### config.mk
export PLATFORM = asap7
export DESIGN_NAME = intersection_phase_scheduler
export DESIGN_NICKNAME = d
export VERILOG_FILES = /design/src/rtl/intersection_phase_scheduler.sv
export SDC_FILE = /design/constraint.sdc
export NUM_CORES = 1
export LEC_CHECK = 0
export BUFFER_PORTS_ARGS = -buffer_cell BUFx2_ASAP7_75t_R
export CORE_MARGIN = 2.5
export CORE_UTILIZATION = 30
export CORNER = TC
export CTS_CLUSTER_DIAMETER = 5
export DETAILED_ROUTE_END_ITERATION = 8
export PLACE_DENSITY = 0.52
export SLEW_MARGIN = 20
export SYNTH_ARGS = -nofsm -noshare
export SYNTH_HDL_FRONTEND = slang
export SYNTH_SLANG_ARGS = --single-unit
### constraint.sdc
# times in ps, capacitances in fF
create_clock -name clk -period 370 [get_ports clk]
set_input_delay 111 -clock clk [delete_from_list [all_inputs] [get_ports clk]]
set_output_delay 111 -clock clk [all_outputs]
set_load 5 [all_outputs]
### src/rtl/intersection_phase_scheduler.sv
// Two-road intersection phase scheduler (NS / EW) with demand latches,
// min/max green, yellow and all-red clearance between every changeover.
// Optional build macro PED_WALK_EN adds a pedestrian walk phase inserted
// after an all-red clearance; without it ped_btn is ignored and walk is 0.
module intersection_phase_scheduler #(
  parameter int TICK_DIV    = 10_000_000,
  parameter int CNT_W       = 8,
  parameter int T_GREEN_MIN = 10,
  parameter int T_GREEN_MAX = 30,
  parameter int T_YELLOW    = 3,
  parameter int T_ALLRED    = 1,
  parameter int T_WALK      = 8
) (
  input  logic       clk,
  input  logic       reset,
  input  logic       ns_car,
  input  logic       ew_car,
  input  logic       ped_btn,
  output logic       ns_red,
  output logic       ns_yellow,
  output logic       ns_green,
  output logic       ew_red,
  output logic       ew_yellow,
  output logic       ew_green,
  output logic       walk,
  output logic [2:0] phase,
  output logic       phase_change
);

  localparam int PRE_W = (TICK_DIV > 1) ? $clog2(TICK_DIV) : 1;
  localparam logic [PRE_W-1:0] PRE_MAX  = PRE_W'(TICK_DIV - 1);
  localparam logic [CNT_W:0]   E_GMIN   = (CNT_W+1)'(T_GREEN_MIN);
  localparam logic [CNT_W:0]   E_GMAX   = (CNT_W+1)'(T_GREEN_MAX);
  localparam logic [CNT_W:0]   E_YELLOW = (CNT_W+1)'(T_YELLOW);
  localparam logic [CNT_W:0]   E_ALLRED = (CNT_W+1)'(T_ALLRED);

  typedef enum logic [2:0] {
    NS_GREEN  = 3'd0,
    NS_YELLOW = 3'd1,
    ALLRED_A  = 3'd2,
    EW_GREEN  = 3'd3,
    EW_YELLOW = 3'd4,
    ALLRED_B  = 3'd5,
    PED_WALK  = 3'd6
  } state_t;

  state_t           state_q, state_d;
  state_t           state_dly_q, state_dly_d;
  logic             phase_change_q, phase_change_d;
  logic [PRE_W-1:0] pre_q, pre_d;
  logic [CNT_W-1:0] timer_q, timer_d;
  logic             ns_pend_q, ns_pend_d;
  logic             ew_pend_q, ew_pend_d;
  logic             tick;
  logic [CNT_W:0]   elapsed;

`ifdef PED_WALK_EN
  localparam logic [CNT_W:0] E_WALK = (CNT_W+1)'(T_WALK);
  logic ped_pend_q, ped_pend_d;
  logic go_ew_q, go_ew_d;
`else
  logic ped_btn_unused;
  assign ped_btn_unused = ped_btn;
`endif

  // Timer holds at its maximum so a long rest in green never wraps back
  // into a short elapsed time.
  function automatic logic [CNT_W-1:0] sat_inc(input logic [CNT_W-1:0] v);
    return (v == {CNT_W{1'b1}}) ? v : v + CNT_W'(1);
  endfunction

  assign tick    = (pre_q == PRE_MAX);
  assign elapsed = {1'b0, timer_q} + (CNT_W+1)'(1);

  // Phase sequencing; every timed transition waits for a tick.
  always_comb begin
    state_d = state_q;
`ifdef PED_WALK_EN
    go_ew_d = go_ew_q;
`endif
    case (state_q)
      NS_GREEN:
        if (tick && elapsed >= E_GMIN && ew_pend_q && (!ns_car || elapsed >= E_GMAX))
          state_d = NS_YELLOW;
      NS_YELLOW:
        if (tick && elapsed == E_YELLOW) state_d = ALLRED_A;
      ALLRED_A:
        if (tick && elapsed == E_ALLRED) begin
          state_d = EW_GREEN;
`ifdef PED_WALK_EN
          if (ped_pend_q) begin
            state_d = PED_WALK;
            go_ew_d = 1'b1;
          end
`endif
        end
      EW_GREEN:
        if (tick && elapsed >= E_GMIN && ns_pend_q && (!ew_car || elapsed >= E_GMAX))
          state_d = EW_YELLOW;
      EW_YELLOW:
        if (tick && elapsed == E_YELLOW) state_d = ALLRED_B;
      ALLRED_B:
        if (tick && elapsed == E_ALLRED) begin
          state_d = NS_GREEN;
`ifdef PED_WALK_EN
          if (ped_pend_q) begin
            state_d = PED_WALK;
            go_ew_d = 1'b0;
          end
`endif
        end
`ifdef PED_WALK_EN
      PED_WALK:
        if (tick && elapsed == E_WALK) state_d = go_ew_q ? EW_GREEN : NS_GREEN;
`endif
      default: state_d = ALLRED_B;
    endcase
  end

  // Prescaler, phase timer, demand latches and change-detect next values.
  always_comb begin
    pre_d = tick ? '0 : pre_q + PRE_W'(1);

    if (state_d != state_q) timer_d = '0;
    else if (tick)          timer_d = sat_inc(timer_q);
    else                    timer_d = timer_q;

    // Clearing on green entry takes priority over a same-cycle sensor hit.
    ns_pend_d = ns_pend_q;
    if (state_d == NS_GREEN && state_q != NS_GREEN) ns_pend_d = 1'b0;
    else if (ns_car && state_q != NS_GREEN)         ns_pend_d = 1'b1;

    ew_pend_d = ew_pend_q;
    if (state_d == EW_GREEN && state_q != EW_GREEN) ew_pend_d = 1'b0;
    else if (ew_car && state_q != EW_GREEN)         ew_pend_d = 1'b1;

`ifdef PED_WALK_EN
    ped_pend_d = ped_pend_q;
    if (state_d == PED_WALK && state_q != PED_WALK) ped_pend_d = 1'b0;
    else if (ped_btn)                               ped_pend_d = 1'b1;
`endif

    state_dly_d    = state_q;
    phase_change_d = (state_q != state_dly_q);
  end

  // State and control registers with synchronous reset.
  always_ff @(posedge clk) begin
    if (reset) begin
      state_q        <= ALLRED_B;
      state_dly_q    <= ALLRED_B;
      phase_change_q <= 1'b0;
      pre_q          <= '0;
      timer_q        <= '0;
      ns_pend_q      <= 1'b0;
      ew_pend_q      <= 1'b0;
`ifdef PED_WALK_EN
      ped_pend_q     <= 1'b0;
      go_ew_q        <= 1'b0;
`endif
    end else begin
      state_q        <= state_d;
      state_dly_q    <= state_dly_d;
      phase_change_q <= phase_change_d;
      pre_q          <= pre_d;
      timer_q        <= timer_d;
      ns_pend_q      <= ns_pend_d;
      ew_pend_q      <= ew_pend_d;
`ifdef PED_WALK_EN
      ped_pend_q     <= ped_pend_d;
      go_ew_q        <= go_ew_d;
`endif
    end
  end

  // Lamp decode straight from the state register.
  always_comb begin
    ns_red    = 1'b1;
    ns_yellow = 1'b0;
    ns_green  = 1'b0;
    ew_red    = 1'b1;
    ew_yellow = 1'b0;
    ew_green  = 1'b0;
    walk      = 1'b0;
    case (state_q)
      NS_GREEN:  begin ns_red = 1'b0; ns_green  = 1'b1; end
      NS_YELLOW: begin ns_red = 1'b0; ns_yellow = 1'b1; end
      EW_GREEN:  begin ew_red = 1'b0; ew_green  = 1'b1; end
      EW_YELLOW: begin ew_red = 1'b0; ew_yellow = 1'b1; end
`ifdef PED_WALK_EN
      PED_WALK:  walk = 1'b1;
`endif
      default: ;
    endcase
  end

  assign phase        = state_q;
  assign phase_change = phase_change_q;

endmodule

==> flow_metrics.py <==
metrics = {
    "outcome": {
        "status": "finished clean",
    },
    "clock_tree": {
        "path_clk_slew_ps": 42,
        "cts.path.max_buffers": 2,
        "cts_resized": 0,
        "ctsHoldBuffers": 0,
        "clock_latency_ps": 57,
        "cts_root_buf": "BUFx2",
        "clock-sinks": 41,
        "h-tree-depth": 2,
        "cts_tree": "done",
        "cts_setup_buffers": 0,
        "cts_buffers": 5,
    },
    "detailed_routing": {
        "via_per_inst": 6.15,
        "ant_nets": 0,
        "num_vias": 2072,
        "wl_um": 534,
        "dr.pass1.iters": 2,
        "drc": 0,
        "wire_per_inst_um": 1.58,
        "dr.first_iter.drc_count": 50,
    },
    "yosys": {
        "netlist_area_sq_um": 30.9,
        "yosysUniqueCellTypes": 26,
        "yosys_warnings": 1,
        "ys_seq_elements": 41,
        "netlist_instances": 244,
        "syn_nets": 249,
        "syn_avg_cell_area_sq_um": 0.127,
        "seq_area_frac_synth_pct": 38.7,
    },
    "cells_and_area": {
        "nNetsFinal": 269,
        "insertedDiodeCount": 0,
        "post_route_cells_drive_above_1_share_pct": 28.7,
        "finalInstanceArea_sq_um": 34.7,
        "final_cell_mix": "41 x DFFHQNx1, 28 x AND3x1, 20 x INVx1, 20 x AND4x1",
        "fillers": 490,
        "finish.utilization_pct": 35.4,
        "final_common_cell": "DFFHQNx1",
        "syn_to_final_growth_pct": 12.5,
    },
    "floorplan": {
        "die_h_um": 15.1,
        "die_w_um": 15.1,
        "ios": 16,
        "start_util_pct": 31.5,
        "rows": 36,
        "die-area_sq_um": 229,
        "design.core.area_sq_um": 98.2,
    },
    "sta": {
        "worst_slack_ps": 12.7,
        "maxSlewViolCount": 0,
        "finalCritPeriodShare_pct": 96.6,
        "worstMarginPinSlew_ps": 66.8,
        "setup_tns_ps": 0,
        "rsz0062_at_grt": "false",
        "hold-worst-slack_ps": 63.4,
        "final.min_clock_period_ps": 357,
        "finalSetupViolations": 0,
        "fin_skew_ps": 6.30,
        "fmax_ghz": 2.80,
        "hold_viol": 0,
        "max_slew_margin_pct": 79.1,
    },
    "setup_path": {
        "rr_endpoint": "pre_q[23]$_SDFF_PP0_",
        "crit_start": "phase[0]$_SDFF_PP1_",
        "worstSetupPathType": "flip-flop to output port",
        "cp_max_fo": 7,
        "critPathArrivalTime_ps": 246,
        "reg2reg_slack_ps": 14,
        "reg2reg_from": "pre_q[2]$_SDFF_PP0_",
        "reg2regPathDepth": 7,
        "required_ps": 259,
        "setup.worst_path.end_class": "output port",
        "crit_path_end": "ew_red",
        "setup.worst_path.start_class": "flip-flop",
    },
    "placed_design": {
        "io_buffers": 13,
        "placed_cell_area_sq_um": 34.1,
        "dpl.hpwl_um": 391,
        "place_congestion": 0.516,
        "dp_worst_setup_slack_ps": 18.0,
    },
    "flow_run": {
        "drv_cap": 0,
    },
    "global_route": {
        "grt_use_total_pct": 2.89,
        "grt_use_m3_pct": 5.19,
        "m4_usage_pct": 0.685,
        "grt_remaining_overflow": 0,
        "grt_pass1_vias": 1956,
        "grt_pass1_wl_um": 886,
        "grt_busiest_layer": "M2",
        "gr-usage-m2_pct": 7.06,
        "grt_max_degree": 21,
    },
    "power_and_ir_drop": {
        "p_leak_nw": 32.7,
        "max-vdd-ir-drop_mv": 1.96,
        "p_per_area_mw_per_mm2": 6260,
    },
    "worst_hold_path": {
        "hp-class": "flip-flop to flip-flop",
    },
}
-- worst min-delay path by stage --
stage,startpoint,endpoint,cells after the start
2_1_floorplan,pre_q[4]$_SDFF_PP0_,pre_q[4]$_SDFF_PP0_,2
3_3_place_gp,pre_q[4]$_SDFF_PP0_,pre_q[4]$_SDFF_PP0_,2
3_5_place_dp,pre_q[4]$_SDFF_PP0_,pre_q[4]$_SDFF_PP0_,2
4_1_cts,pre_q[4]$_SDFF_PP0_,pre_q[4]$_SDFF_PP0_,2
5_1_grt,pre_q[4]$_SDFF_PP0_,pre_q[4]$_SDFF_PP0_,2
6_report,pre_q[4]$_SDFF_PP0_,pre_q[4]$_SDFF_PP0_,2
-- cell families (layout without fill, tap and decap cells) --
group,Yosys count,count (layout),synth area share [%]
buf+inv,34,55,6.19
compound gates,28,28,10.2
simple gates,127,127,37.9
flops,41,41,38.7
xor+xnor,13,13,6.80
other cells,1,1,0.142
-- area by class of cell --
cell class,count,area [sq um],area share (%)
clock buffer,6,0.437,1.26
multi-input combinational,168,17.0,48.9
timing repair buffer,27,2.17,6.26
inverter,20,0.875,2.52
clock inverter,2,0.175,0.504
sequential,41,12.0,34.4
tie,1,0.0437,0.126
tap,72,2.10,6.05
-- routing by layer --
metal,up-vias,wire length (um)
M1,875,-
M2,1115,250
M3,71,239
M4,11,26
M5,0,17
M6,0,0
M7,-,0
-- report_power, final --
group	internal [W]	total (W)	switching, W
Sequential	0.000132	0.000133	0.00000118
Combinational	0.00000770	0.0000182	0.0000105
Clock	0.0000194	0.0000658	0.0000464
-- critical path, cell delays in order, from the launching register on --
cell and delay (ps):
DFFHQNx1 61, INVx1 35, AND3x1 46, NOR2x1 17
BUFx2 29
-- synth_stat cells --
| master | n | area share, % |
|---|---|---|
| AND2x4 | 1 | 0.47 |
| OR3x1 | 13 | 3.7 |
| TIELOx1 | 1 | 0.14 |
| NAND2x1 | 19 | 5.4 |
| DFFHQNx1 | 41 | 39 |
| AND2x2 | 13 | 3.7 |
| AO221x1 | 1 | 0.47 |
| AO21x1 | 4 | 1.1 |
| XNOR2x1 | 1 | 0.57 |
| BUFx2 | 13 | 3.1 |
| INVx1 | 20 | 2.8 |
| OR5x1 | 2 | 0.76 |
| AOI211x1 | 1 | 0.57 |
| NOR2x1 | 13 | 3.7 |
| OR2x2 | 9 | 2.5 |
| AND3x1 | 28 | 7.9 |
| AND4x1 | 20 | 6.6 |
| XOR2x2 | 7 | 3.6 |
| XNOR2x2 | 5 | 2.6 |
| OAI21x1 | 11 | 4.2 |
| OA21x2 | 5 | 1.7 |
| OA211x2 | 1 | 0.38 |
| BUFx3 | 1 | 0.28 |
| AOI21x1 | 5 | 1.9 |
| OR4x1 | 5 | 1.7 |
| AND5x1 | 4 | 1.5 |
-- sequential cells by signal, indices dropped and copies added, names as in the netlist --
| register | cells |
|---|---|
| pre_q | 24 |
| ns_pend_q | 1 |
| ew_pend_q | 1 |
| timer_q | 8 |
| state_dly_q | 3 |
| phase_change | 1 |
| phase | 3 |
-- per-stage QoR --
step                std cells  total power (W)
global placement          329         0.000158
detailed placement        329         0.000158
global route              337         0.000224
finish                    337         0.000217
CTS                       337         0.000219
floorplan                 244         0.000154
Power figures use the tool's default switching activity.
